## src/rtl/demux_1to4_n.sv

```systemverilog
// demux_1to4_n: registered 1-to-4 demultiplexer feeding four one-entry valid/ready buffers.
// Optional DEMUX_BCAST_EN adds a bcast input that loads all four channels in one accept.

module demux_1to4_n_chan #(
  parameter int n = 32
) (
  input  logic         clk,
  input  logic         rst,
  input  logic         load,
  input  logic [n-1:0] din,
  input  logic         ready,
  output logic [n-1:0] data,
  output logic         valid
);
  typedef enum logic {EMPTY, FULL} state_t;

  state_t state, state_nxt;

  always_ff @(posedge clk) begin
    if (rst) begin
      state <= EMPTY;
      data  <= '0;
    end else begin
      state <= state_nxt;
      if (load) data <= din;
    end
  end

  // A load wins over a same-cycle drain, so the buffer stays FULL with the new word.
  always_comb begin
    state_nxt = state;
    if (load)
      state_nxt = FULL;
    else if (state == FULL && ready)
      state_nxt = EMPTY;
  end

  assign valid = (state == FULL);
endmodule

module demux_1to4_n #(
  parameter int n = 32
) (
  input  logic         clk,
  input  logic         rst,
  input  logic [n-1:0] src,
  input  logic [1:0]   sel,
`ifdef DEMUX_BCAST_EN
  input  logic         bcast,
`endif
  input  logic         src_valid,
  output logic         src_ready,
  output logic [n-1:0] z0,
  output logic [n-1:0] z1,
  output logic [n-1:0] z2,
  output logic [n-1:0] z3,
  output logic [3:0]   z_valid,
  input  logic [3:0]   z_ready
);
  logic [3:0]        free;
  logic [3:0]        load;
  logic [3:0][n-1:0] zq;
  logic              accept;

  // A channel can take a word if it is empty or its current word leaves this cycle.
  assign free = ~z_valid | z_ready;

`ifdef DEMUX_BCAST_EN
  assign src_ready = bcast ? &free : free[sel];
`else
  assign src_ready = free[sel];
`endif

  assign accept = src_valid & src_ready;

  always_comb begin
    load      = '0;
    load[sel] = accept;
`ifdef DEMUX_BCAST_EN
    if (bcast) load = {4{accept}};
`endif
  end

  for (genvar k = 0; k < 4; k++) begin : g_ch
    demux_1to4_n_chan #(.n(n)) u_ch (
      .clk   (clk),
      .rst   (rst),
      .load  (load[k]),
      .din   (src),
      .ready (z_ready[k]),
      .data  (zq[k]),
      .valid (z_valid[k])
    );
  end

  assign z0 = zq[0];
  assign z1 = zq[1];
  assign z2 = zq[2];
  assign z3 = zq[3];
endmodule

```

## config.mk

```make
export PLATFORM = ihp-sg13g2
export DESIGN_NAME = demux_1to4_n
export DESIGN_NICKNAME = d
export VERILOG_FILES = /design/src/rtl/demux_1to4_n.sv
export SDC_FILE = /design/constraint.sdc
export NUM_CORES = 1
export LEC_CHECK = 0
export BUFFER_PORTS_ARGS = -buffer_cell sg13g2_buf_1
export CAP_MARGIN = 30
export CORE_UTILIZATION = 30
export DETAILED_ROUTE_END_ITERATION = 12
export HOLD_SLACK_MARGIN = 0.1
export PLACE_DENSITY = 0.48
export SYNTH_ARGS = -nofsm -noshare
export SYNTH_HDL_FRONTEND = slang
export SYNTH_SLANG_ARGS = --single-unit
```

## constraint.sdc

```tcl
create_clock -name clk -period 2 [get_ports clk]
set_input_delay 0.2 -clock clk [delete_from_list [all_inputs] [get_ports clk]]
set_output_delay 0.2 -clock clk [all_outputs]
set_load 0.02 [all_outputs]
```

## ihp-sg13g2_excerpts/config.mk

```make
# From ihp-sg13g2/config.mk (excerpt)
# The design's config.mk overrides what is set with ?=.
export DONT_USE_CELLS += \
sg13g2_lgcp_1 \
sg13g2_sighold \
sg13g2_slgcp_1 \
sg13g2_dfrbp_2
export MIN_ROUTING_LAYER    ?= Metal2
export MAX_ROUTING_LAYER    ?= Metal5
```

## ihp-sg13g2_excerpts/tech.lef

```lef
# From ihp-sg13g2/lef/sg13g2_tech.lef (excerpt)
LAYER Metal2
  TYPE ROUTING ;
  DIRECTION VERTICAL ;
  PITCH 0.48 ;
  WIDTH 0.20 ;
END Metal2
LAYER Metal3
  TYPE ROUTING ;
  DIRECTION HORIZONTAL ;
  PITCH 0.42 ;
  WIDTH 0.20 ;
END Metal3
LAYER Metal4
  TYPE ROUTING ;
  DIRECTION VERTICAL ;
  PITCH 0.48 ;
  WIDTH 0.20 ;
END Metal4
LAYER Metal5
  TYPE ROUTING ;
  DIRECTION HORIZONTAL ;
  PITCH 0.42 ;
  WIDTH 0.20 ;
END Metal5
# From ihp-sg13g2/lef/sg13g2_stdcell.lef (excerpt)
SITE CoreSite
  CLASS CORE ;
  SIZE 0.48 BY 3.78 ;
END CoreSite
```

## ihp-sg13g2_excerpts/setRC.tcl

```tcl
# From ihp-sg13g2/setRC.tcl (excerpt)
# kohm/um and pF/um, for estimates until the routed wires are extracted.
set_layer_rc -layer Metal2 -resistance 2.53519E-03 -capacitance 1.69121E-04
set_layer_rc -layer Metal3 -resistance 1.54329E-03 -capacitance 1.82832E-04
set_layer_rc -layer Metal4 -resistance 6.31424E-04 -capacitance 1.66454E-04
set_layer_rc -layer Metal5 -resistance 6.84051E-04 -capacitance 8.57431E-05
set_wire_rc -signal -resistance 2.07259E-03 -capacitance 1.73072E-04
set_wire_rc -clock -resistance 2.48603E-03 -capacitance 1.44812E-04
```

## ihp-sg13g2_excerpts/cells.lib

```liberty
/* Excerpt of the cell library that the flow read, with its values unchanged. It holds, for a
   selection of cell families, the type with the most total area after synthesis (run 1). Some cells
   of the worst setup path after layout (run 1) are included. Delay tables are given for some arcs
   of that path, cut to the rows and columns near its slews and loads. Of an arc's conditions, only
   those that set its delay on the path are kept. Further tables are examples, with their first few
   index points only. Other cells, attributes and tables are omitted. */
/* ihp-sg13g2/lib/sg13g2_stdcell_typ_1p20V_25C.lib */
library (sg13g2_stdcell_typ_1p20V_25C) {
  delay_model : table_lookup;
  capacitive_load_unit (1,pf);
  leakage_power_unit : "1pW";
  time_unit : "1ns";
  voltage_unit : "1V";
  nom_temperature : 25;
  nom_voltage : 1.2;
  operating_conditions (sg13g2_stdcell_typ_1p20V_25C) {
    process : 1;
    temperature : 25;
    voltage : 1.2;
  }
  power_lut_template (POWER_7x7ds1) {
    variable_1 : input_transition_time;
    variable_2 : total_output_net_capacitance;
  }
  lu_table_template (TIMING_DELAY_7x7ds1) {
    variable_1 : input_net_transition;
    variable_2 : total_output_net_capacitance;
  }
  power_lut_template (passive_POWER_7x1ds1) {
    variable_1 : input_transition_time;
  }
  cell (sg13g2_buf_1) {
    area : 7.2576;
    pin (X) {
      direction : "output";
      function : "A";
      timing () {
        related_pin : "A";
        timing_sense : positive_unate;
        timing_type : combinational;
        cell_rise (TIMING_DELAY_7x7ds1) {
          index_1 ("0.0186, 0.0966");
          index_2 ("0.001, 0.0234");
          values ( \
            "0.0497009, 0.115315", \
            "0.0829743, 0.149228" \
          );
        }
      }
    }
    pin (A) {
      direction : "input";
      capacitance : 0.00226339;
    }
  }
  cell (sg13g2_dfrbpq_1) {
    area : 48.9888;
    cell_leakage_power : 510.516;
    pin (Q) {
      direction : "output";
      function : "IQ";
    }
    pin (CLK) {
      direction : "input";
      capacitance : 0.00276968;
      internal_power () {
        rise_power (passive_POWER_7x1ds1) {
          index_1 ("0.0186, 0.0966, 0.174");
          values ( \
            "0.0110468, 0.0106605, 0.0106869" \
          );
        }
      }
    }
    pin (D) {
      direction : "input";
      capacitance : 0.00141962;
    }
    pin (RESET_B) {
      direction : "input";
      capacitance : 0.00508666;
    }
    ff (IQ,IQN) {
      clear : "RESET_B'";
      clocked_on : "CLK";
      next_state : "D";
    }
  }
  cell (sg13g2_mux2_1) {
    area : 18.144;
    cell_leakage_power : 246.339;
    pin (X) {
      direction : "output";
      function : "(!S*A0)+(S*A1)";
      timing () {
        related_pin : "S";
        timing_sense : negative_unate;
        timing_type : combinational;
        when : "(A0 * !A1)";
        cell_rise (TIMING_DELAY_7x7ds1) {
          index_1 ("0.174, 0.3294, 0.6408");
          index_2 ("0.001, 0.0234, 0.039");
          values ( \
            "0.169573, 0.238893, 0.282511", \
            "0.198968, 0.268352, 0.312032", \
            "0.239616, 0.309238, 0.352924" \
          );
        }
      }
      internal_power () {
        related_pin : "S";
        rise_power (POWER_7x7ds1) {
          index_1 ("0.0186, 0.0966");
          index_2 ("0.001, 0.0234, 0.039");
          values ( \
            "0.00907677, 0.00945737, 0.00948487", \
            "0.00898543, 0.00934673, 0.00940513" \
          );
        }
      }
    }
    pin (A0) {
      direction : "input";
      capacitance : 0.00278055;
    }
    pin (A1) {
      direction : "input";
      capacitance : 0.00288461;
    }
    pin (S) {
      direction : "input";
      capacitance : 0.00505031;
    }
  }
  cell (sg13g2_nand2b_1) {
    area : 9.072;
    pin (Y) {
      direction : "output";
      function : "!(!A_N*B)";
      timing () {
        related_pin : "A_N";
        timing_sense : positive_unate;
        timing_type : combinational;
        cell_rise (TIMING_DELAY_7x7ds1) {
          index_1 ("0.0186, 0.0966");
          index_2 ("0.001, 0.0234, 0.039");
          values ( \
            "0.0520899, 0.117563, 0.161084", \
            "0.0854411, 0.151485, 0.195193" \
          );
        }
      }
    }
    pin (A_N) {
      direction : "input";
      capacitance : 0.00224218;
    }
    pin (B) {
      direction : "input";
      capacitance : 0.00302537;
    }
  }
  cell (sg13g2_nand4_1) {
    area : 10.8864;
    pin (Y) {
      direction : "output";
      function : "!(A*B*C*D)";
      timing () {
        related_pin : "D";
        timing_sense : negative_unate;
        timing_type : combinational;
        cell_fall (TIMING_DELAY_7x7ds1) {
          index_1 ("0.0186, 0.0966");
          index_2 ("0.0234, 0.039");
          values ( \
            "0.26089, 0.383439", \
            "0.289985, 0.412895" \
          );
        }
      }
    }
    pin (A) {
      direction : "input";
      capacitance : 0.00287103;
    }
    pin (B) {
      direction : "input";
      capacitance : 0.00301034;
    }
    pin (C) {
      direction : "input";
      capacitance : 0.00302907;
    }
    pin (D) {
      direction : "input";
      capacitance : 0.00299934;
    }
  }
  cell (sg13g2_nor2b_1) {
    area : 9.072;
    cell_leakage_power : 130.258;
    pin (Y) {
      direction : "output";
      function : "!(A+!B_N)";
    }
    pin (A) {
      direction : "input";
      capacitance : 0.00292348;
    }
    pin (B_N) {
      direction : "input";
      capacitance : 0.00226593;
    }
  }
}
```

## The excerpt's cells in the synthesized netlist (run 1)

Instances and area:

| cell | number | total area (sq um) |
|---|---|---|
| dfrbpq_1 | 132 | 6466.5 |
| mux2_1 | 128 | 2322.4 |
| nor2b_1 | 162 | 1469.7 |
| buf_1 | 17 | 123.4 |
| nand2b_1 | 4 | 36.3 |
| nand4_1 | 1 | 10.9 |
| other types (12) | 33 | 475.4 |
| all cells | 477 | 10904.5 |

## Slew, load and delay along the final worst setup path (run 1)

With extracted wires. A load is pins plus wire; the timer also models wire resistance, so a delay can differ from the table's value at that load.

- Path kind: input to register
- Input arrival: 0.2000 ns

Arc by arc:

| cell | timing arc | transitions | wire delay to the input (ns) | slew at the input (ns) | fanout | load capacitance (pF) | cell delay (ns) | output arrival (ns) |
|---|---|---|---|---|---|---|---|---|
| dlygate4sd3_1 | A -> X | rise -> rise | 0.0000 | 0.0001 | 1 | 0.0031 | 0.3426 | 0.5426 |
| buf_1 | A -> X | rise -> rise | 0.0000 | 0.0348 | 1 | 0.0028 | 0.0620 | 0.6046 |
| nand2b_1 | A_N -> Y | rise -> rise | 0.0000 | 0.0223 | 3 | 0.0122 | 0.0864 | 0.6911 |
| nand4_1 | D -> Y | rise -> fall | 0.0001 | 0.0636 | 4 | 0.0260 | 0.2977 | 0.9889 |
| buf_1 | A -> X | fall -> fall | 0.0004 | 0.3093 | 4 | 0.0279 | 0.2003 | 1.1896 |
| buf_1 | A -> X | fall -> fall | 0.0006 | 0.0952 | 8 | 0.0638 | 0.2300 | 1.4202 |
| mux2_1 | S -> X | fall -> rise | 0.0025 | 0.2012 | 1 | 0.0053 | 0.1879 | 1.6107 |

- Arrival: 1.6107 ns
- Data required time: 2.2435 ns
- Path slack: 0.6327 ns

==> qor.csv, run 1 <==
metric,value,unit
slowest_delay,340,ps
power_frac_clock,0.448,
rsz0062_at_grt,false,
crit_path_start,z_ready[3],
wl_metal4,95,um
failed_checks,fanout limit,
hold_path.class,input port to flip-flop,
r2r-start,g_ch[3].u_ch.valid,
finalCriticalPeriod,1370,ps
grt.overflow.total,0,
drive_gt1_frac,0.0757,
cts_resized,0,
critPathLaunchType,input port,
cp_slowest_cell,dlygate4sd3_1,
track_usage,0.0637,
gp_congestion,0.536,
io_pins,174,
worstPathBufferInverterCount,4,
metal2_length,12.3,mm
tns,0,ps
antenna_cells,0,
switching_share,0.164,
cts_hold_buf,2,
power_density,510,nW/um^2
die_x,226,um
dr.pass1.iters,4,
avgSynthCellArea,22.9,um^2
cts_tree,built,
wl_metal3,11.4,mm
ys_ff_latch,132,
cp-end-kind,flip-flop,
syn-cell-area,10900,um^2
first_global_vias,4774,
cts_buffer_depth,3,
ant_nets,0,
core.rowCount,50,
worstPathArrival,1610,ps
crit_path_frequent_cell,buf_1,
layout_worst_path_cycle_share,0.684,
hold_viol_final,0,
slew_violations,0,
setup_viol,0,
p_leak,1.42,uW
clk_latency,370,ps
clock_tree.root_cell,buf_8,
tightest_slew,522,ps
core_area,35900,um^2
fin_total_pwr,7470,uW
hold_slack,121,ps
ys_seq_area_frac,0.593,
cp.required,2240,ps
critPathMaxFanout,8,
tap_cells,0,
initial_core_util,0.304,
skew,3.92,ps
hold_start,z_ready[0],
place_area,13100,um^2
drv_fanout,1,
routed.top_layer,Metal4,
grt_antenna_before_repair,0,
yosysUniqueCellTypes,18,
vias,4171,
die_area,50900,um^2
switchingPower,1220,uW
post-place-ws,543,ps
layout_setup_ws,633,ps
portBuffers,173,
finalNetCount,884,
cts_sinks,132,
vdd_drop_max,10400,uV
power_frac_comb,0.054,
drtIter0Drc,137,
areaGrowthSynthToFinish,34.2,%
grt_pass1_wl,35.8,mm
path_clk_slew,20,ps
maxCapViolCount,0,
drc,0,
die_y,226,um
cts_setup_buffers,0,
post_drt_via_cell_ratio,4.94,
critical_path.top_delay_family,buffers and inverters,
crit_chain,dlygate4sd3_1 > buf_1 > nand2b_1 > nand4_1 > buf_1 > buf_1 > mux2_1,
outcome,"complete, but fails checks",
hpwl,19.0,mm
grt_max_degree,17,
cts_made_buffers,49,
ys_warn_count,1,
h-tree-depth,5,
pwr-share-seq,0.498,
wirelength,23.9,mm
slew_headroom,0.792,
internal_power,6240,uW
fin_area,14600,um^2
synthCells,477,
critPathKind,input port to flip-flop,
drt-wirelength-per-cell,28.2,um
clock.fmax,0.731,GHz
## stage by stage
step	std cells	utilization
2_1_floorplan	608	-
3_3_place_gp	790	0.364
3_5_place_dp	790	0.364
4_1_cts	845	0.407
5_1_grt	845	0.407
6_report	845	0.407
## kinds of logic after synthesis
family,synth area share
and+or+nand+nor,0.145
DFF,0.593
muxes,0.216
buffers and inverters,0.0418
AOI/OAI and AO/OA,0.00333
other,0.000666
## layout make-up
type	instances	area, um^2
clock inverters	4	21.8
fillers	2205	21300
clock buffers	49	1500
tie cells	132	958
multi-input cells	305	3980
repair buffers	223	1710
flip-flops and latches	132	6470
## worst min-delay path, delay by kind of cell
kind / cells / cell delay [ps]
compound gates: 1 / 80
simple gates: 1 / 110
buf+inv: 1 / 50
## path summary, 6_finish.rpt
check                                             end  depth (start not counted)  slack (ps)
worst max-delay path            g_ch[3].u_ch.data[13]                          7         630
worst max register to register  g_ch[3].u_ch.data[13]                          5         720
worst min-delay path               g_ch[0].u_ch.valid                          3         120
worst min register to register     g_ch[3].u_ch.valid                          2         350
## placed cells by master, fill, tap and decap left out, drive strengths merged, types with 2 or more instances in the layout
cell type and count:
a21oi 3, buf 270, dfrbpq 132, dlygate4sd3 2
inv 4, mux2 128, nand2b 4, nor2b 163
tiehi 132
## cells in the mapped netlist
master	n	area, um^2
nor2b_1	162	1470
dfrbpq_1	132	6470
mux2_1	128	2320
buf_1	17	123
buf_4	11	160
buf_2	6	54.4
buf_8	5	118
nand2b_1	4	36.3
a21oi_1	3	27.2
mux4_1	1	38.1
nand2_2	1	10.9
nand3_1	1	9.07
nand3b_1	1	12.7
nand4_1	1	10.9
nor2b_2	1	12.7
nor3_2	1	16.3
o21ai_1	1	9.07
tiehi	1	7.26
## power by group through the flow
stage | clock, uW | sequential [uW] | combinational, uW
floorplan | 0 | 3790 | 237
global placement | 0 | 3750 | 402
detailed placement | 0 | 3750 | 403
CTS | 3400 | 3720 | 408
global route | 3530 | 3730 | 442
finish | 3350 | 3720 | 401
## layer usage
| layer | track usage | vias to the layer above |
|---|---|---|
| Metal1 | - | 2288 |
| Metal2 | 0.149 | 1866 |
| Metal3 | 0.110 | 17 |
| Metal4 | 0 | 0 |
| Metal5 | 0 | - |
## state kept, by name (all words and copies together) (netlist names)
signal           flops
g_ch.u_ch.data     128
g_ch.u_ch.valid      4
No activity file was read; power rests on OpenSTA's default activity.
==> run 2: changes to the inputs <==
--- a/config.mk
+++ b/config.mk
@@ -5,6 +5,7 @@
 export SDC_FILE = /design/constraint.sdc
 export NUM_CORES = 1
 export LEC_CHECK = 0
+export ABC_AREA = 1
 export BUFFER_PORTS_ARGS = -buffer_cell sg13g2_buf_1
 export CAP_MARGIN = 30
 export CORE_UTILIZATION = 30
==> constraint.sdc (replaced) <==
create_clock -name clk -period 1.2 [get_ports clk]
set_input_delay 0.12 -clock clk [delete_from_list [all_inputs] [get_ports clk]]
set_output_delay 0.12 -clock clk [all_outputs]
set_load 0.02 [all_outputs]
==> qor.csv, run 2 <==
metric,value,unit
outcome,"complete, but fails checks",
failed_checks,"fanout limit, setup timing",
drive_gt1_frac,0.316,
clock.fmax,0.826,GHz
grt.overflow.total,0,
vias,6420,
yosysUniqueCellTypes,20,
portBuffers,173,
fin_area,19400,um^2
layout_commonest_cell,buf_1,
num-fill-cells,2839,
p_leak,1.77,uW
maxCapViolCount,0,
yosys-top-cells-count,"dfrbpq_1 (132), nand2_1 (128), nand4_1 (128)",
skew,4.28,ps
ys_ff_latch,132,
hold_path.class,input port to flip-flop,
metal3_usage,0.119,
largest_reg_flops,128,
critPathKind,flip-flop to flip-flop,
grt_max_degree,17,
synth_top_cell_by_area,dfrbpq_1,
drv_fanout,1,
wirelength,33.3,mm
post_drt_via_cell_ratio,5.07,
cts_made_buffers,49,
rsz0062_at_grt,true,
first_global_vias,6947,
layout_setup_ws,-10.0,ps
core_area,45500,um^2
fin_cells,1267,
cts_sinks,132,
dr.pass1.iters,4,
dp_cells,1152,
grt_pass1_wl,50.0,mm
hpwl,25.8,mm
cp-end-kind,flip-flop,
antenna_cells,0,
die_y,251,um
finalCriticalPeriod,1210,ps
synth_area_leaders,"dfrbpq_1 (46%), nand2b_2 (12%), nor2b_2 (11%)",
ys_seq_area_frac,0.463,
cts_tree,built,
path_clk_slew,30,ps
wl_metal3,15.4,mm
top_register,g_ch.u_ch.data,
drtIter0Drc,344,
wl_metal4,458,um
critPathLaunchType,flip-flop,
drc,0,
layout_worst_path_cycle_share,1.01,
grt.metal2_usage,0.168,
slew_violations,0,
io_pins,174,
die_area,62900,um^2
drt-wirelength-per-cell,26.3,um
worstPathArrival,1460,ps
synthCells,791,
critPathMaxFanout,8,
metal4_usage,0,
ys_warn_count,1,
gp_congestion,0.505,
ant_nets,0,
grt-busiest-layer,Metal2,
clk_latency,370,ps
die_x,251,um
tns,-97.4,ps
avgSynthCellArea,17.7,um^2
cts_buffer_depth,3,
place_area,16300,um^2
tap_cells,0,
finalNetCount,1306,
hold_viol_final,0,
yosysMostFrequentCell,dfrbpq_1,
layout_common_cells,"buf_1 (252), tiehi (132), dfrbpq_1 (130)",
metal2_length,17.4,mm
syn-cell-area,14000,um^2
tightest_slew,288,ps
setup_viol,22,
h-tree-depth,5,
vdd_drop_max,12900,uV
core.rowCount,56,
track_usage,0.0708,
synth_top_area_frac,0.463,
power_density,700,nW/um^2
areaGrowthSynthToFinish,38.9,%
initial_core_util,0.307,
clock_tree.root_cell,buf_8,
grt_antenna_before_repair,0,
slew_headroom,0.885,
synthFlopType,dfrbpq_1,
cp.required,1450,ps
[run 2: cell count changes after synthesis, moves of 10 or more]
| cell | previous run | this run |
|---|---|---|
| nor2b_1 | 162 | 12 |
| buf_8 | 5 | 17 |
| inv_1 | 0 | 45 |
| mux2_1 | 128 | 0 |
| buf_4 | 11 | 1 |
| buf_1 | 17 | 39 |
| buf_16 | 0 | 12 |
| nor2b_2 | 1 | 116 |
| nand2_1 | 0 | 128 |
| nand4_1 | 1 | 128 |
| nand2b_2 | 0 | 116 |
[run 2: kinds of logic after synthesis]
group                  share of synthesized area
DFF                                        0.463
other                                   0.000520
and+or+nand+nor                            0.421
buffers and inverters                      0.113
AOI/OAI and AO/OA                        0.00260
[run 2: power breakdown]
part,switching (uW),internal [uW]
registers,62.5,6220
logic,761,841
clock network,1730,3960
[run 2: path summary, 6_finish.rpt]
check,from,endpoint,cells past startpoint,slack (ps)
max,g_ch[3].u_ch.valid,g_ch[0].u_ch.data[8],13,-10
min,src[21],g_ch[3].u_ch.data[21],5,120
max reg2reg,g_ch[3].u_ch.valid,g_ch[0].u_ch.data[8],13,-10
min reg2reg,g_ch[2].u_ch.data[1],g_ch[2].u_ch.data[1],2,350
[run 2: per-stage QoR]
| step | power (uW) | worst slack (ps) | utilization | hold slack (ps) |
|---|---|---|---|---|
| floorplan | 7350 | 241 | - | 173 |
| global route | 14000 | -97.3 | 0.426 | 120 |
| global placement | 7690 | -24.8 | 0.357 | 338 |
| finish | 13600 | -10.0 | 0.426 | 116 |
| detailed placement | 7700 | -237 | 0.358 | 338 |
| CTS | 13600 | -57.0 | 0.419 | 100 |
[run 2: layout make-up]
class	instances	area (um^2)	share of cell area
Tie cell	132	958	0.0494
Inverter	47	272	0.0140
Clock inverter	4	21.8	0.00112
Multi-Input combinational cell	535	5970	0.308
Sequential cell	132	6470	0.334
Clock buffer	49	1500	0.0776
Timing Repair Buffer	368	4200	0.217
[run 2: layer usage]
metal / vias up / part of all wire
Metal5: - / 0
Metal4: 0 / 0.014
Metal3: 95 / 0.46
Metal2: 2830 / 0.52
Metal1: 3495 / -
[run 2: repair_timing]
| item | 4_1_cts | 5_1_grt |
|---|---|---|
| hold buffers | 25 | 0 |
| hold endpoints to repair | 50 | 0 |
| gates resized for setup | 57 | 38 |
| setup buffers | 41 | 10 |
| pin swaps | 8 | 3 |
| setup endpoints to repair | 69 | 133 |
[run 2: worst max-delay path: stages, from the launching register on]
cell	delay (ps)
dfrbpq_1	180
inv_1	40
nor2_2	70
nor2_2	40
nor2_2	60
nand2_2	80
buf_8	100
buf_16	70
nand3_1	40
buf_4	130
buf_16	80
buf_16	70
nand2b_2	40
nor2b_2	80
==> run 3: changes to the inputs <==
--- a/config.mk
+++ b/config.mk
@@ -8,10 +8,10 @@
 export ABC_AREA = 1
 export BUFFER_PORTS_ARGS = -buffer_cell sg13g2_buf_1
 export CAP_MARGIN = 30
-export CORE_UTILIZATION = 30
+export CORE_UTILIZATION = 45
 export DETAILED_ROUTE_END_ITERATION = 12
 export HOLD_SLACK_MARGIN = 0.1
-export PLACE_DENSITY = 0.48
+export PLACE_DENSITY = 0.68
 export SYNTH_ARGS = -nofsm -noshare
 export SYNTH_HDL_FRONTEND = slang
 export SYNTH_SLANG_ARGS = --single-unit
==> qor.csv, run 3 (synthesized netlist as in run 2, its figures left out) <==
metric,value,unit
initial_core_util,0.457,
failed_checks,"fanout limit, setup timing",
grt.overflow.total,0,
dr.pass1.iters,4,
cts_sinks,132,
outcome,"complete, but fails checks",
rsz0062_at_grt,true,
r2r-start,g_ch[3].u_ch.valid,
clock.fmax,0.791,GHz
power_density,691,nW/um^2
grt_pass1_wl,47.9,mm
drive_gt1_frac,0.313,
cts_made_buffers,49,
post_drt_via_cell_ratio,5.23,
die_x,211,um
drv_fanout,1,
layout_common_cells,"buf_1 (259), tiehi (132), dfrbpq_1 (131)",
tightest_slew,246,ps
finalCriticalPeriod,1260,ps
maxCapViolCount,0,
drt-wirelength-per-cell,24.9,um
ant_nets,0,
critPathLaunchType,flip-flop,
layout_worst_path_cycle_share,1.05,
cp-end-kind,flip-flop,
hold_path.class,input port to flip-flop,
setup_viol,16,
die_y,211,um
core.rowCount,46,
io_pins,174,
crit_path_start,g_ch[3].u_ch.valid,
layout_setup_ws,-64.8,ps
first_global_vias,6869,
gp_congestion,0.526,
portBuffers,173,
p_leak,0.851,uW
critPathMaxFanout,8,
slew_headroom,0.902,
hold_start,src[31],
cp.required,1460,ps
skew,11.0,ps
fin_area,19700,um^2
clk_latency,370,ps
h-tree-depth,5,
die_area,44600,um^2
vdd_drop_max,14900,uV
areaGrowthSynthToFinish,40.9,%
tap_cells,0,
tns,-425,ps
track_usage,0.0939,
top_register,g_ch.u_ch.data,
fin_total_pwr,13600,uW
layout_commonest_cell,buf_1,
finalNetCount,1313,
grt_max_degree,17,
drc,0,
hpwl,23.9,mm
critPathKind,flip-flop to flip-flop,
cts_tree,built,
hold_viol_final,0,
worstPathArrival,1530,ps
place_area,16500,um^2
slew_violations,0,
core_area,30500,um^2
clock_tree.root_cell,buf_8,
cts_buffer_depth,3,
grt_antenna_before_repair,0,
wirelength,31.8,mm
drtIter0Drc,398,
vias,6663,
antenna_cells,0,
post-place-ws,-158,ps
path_clk_slew,30,ps
largest_reg_flops,128,
-- run 3: changes by cell type in the layout (fill, tap and decap cells not counted), moves of 2 or more --
cell and change:
a21oi_1 +4, a21oi_2 -4, buf_1 +7, buf_16 +6, buf_2 -4, buf_4 -6
buf_8 +4, nand2_1 -4, nand2_2 +4, nor2b_1 +2, nor2b_2 -2
-- run 3: worst paths after layout --
kind | to | slack [ps] | cells past startpoint
max | g_ch[1].u_ch.data[16] | -60 | 13
min | g_ch[1].u_ch.data[31] | 120 | 5
max reg2reg | g_ch[1].u_ch.data[16] | -60 | 13
min reg2reg | g_ch[3].u_ch.data[1] | 350 | 2
-- run 3: worst max-delay path, cell delays in order, from the launching register on --
cell and delay (ps):
dfrbpq_1 190, inv_2 30, nor2_2 60, nor2_2 40, nor2_2 70, nand2_2 100
buf_8 110, nand3_1 70, buf_4 140, buf_16 80, buf_16 70, buf_1 70
nand2b_2 40, nor2b_2 80
-- run 3: layout make-up --
cell class / count / area [um^2]
clock buffer: 49 / 1500
clock inverter: 4 / 21.8
fill: 1513 / 10900
inverter: 47 / 274
multi-input combinational: 535 / 5950
sequential: 132 / 6470
tie: 132 / 958
timing repair buffer: 375 / 4500
-- run 3: report_power, final --
part	switching [uW]	internal [uW]
combinational	785	922
clock	1640	3960
sequential	62.6	6220
-- run 3: metal layers --
| layer | wire length [um] | up-vias | track usage | part of all wire |
|---|---|---|---|---|
| Metal5 | 0 | - | 0 | 0 |
| Metal3 | 14000 | 157 | 0.151 | 0.44 |
| Metal4 | 897 | 0 | 0 | 0.028 |
| Metal1 | - | 3507 | - | - |
| Metal2 | 16800 | 2999 | 0.233 | 0.53 |
-- run 3: metrics by stage --
| stage | hold WS [ps] | instances | util |
|---|---|---|---|
| after global routing | 106 | 1274 | 0.644 |
| after global placement | 334 | 1158 | 0.540 |
| after CTS | 102 | 1251 | 0.611 |
| after floorplan | 173 | 922 | - |
| after detailed placement | 333 | 1161 | 0.541 |
| final | 115 | 1274 | 0.644 |
-- run 3: timing repair --
item	4_1_cts	5_1_grt
setup endpoints to repair	42	122
resized for setup	20	73
hold buffers	25	0
endpoints found under the hold margin	47	0
cloned	0	0
setup buffers	12	24
pin swaps	6	5
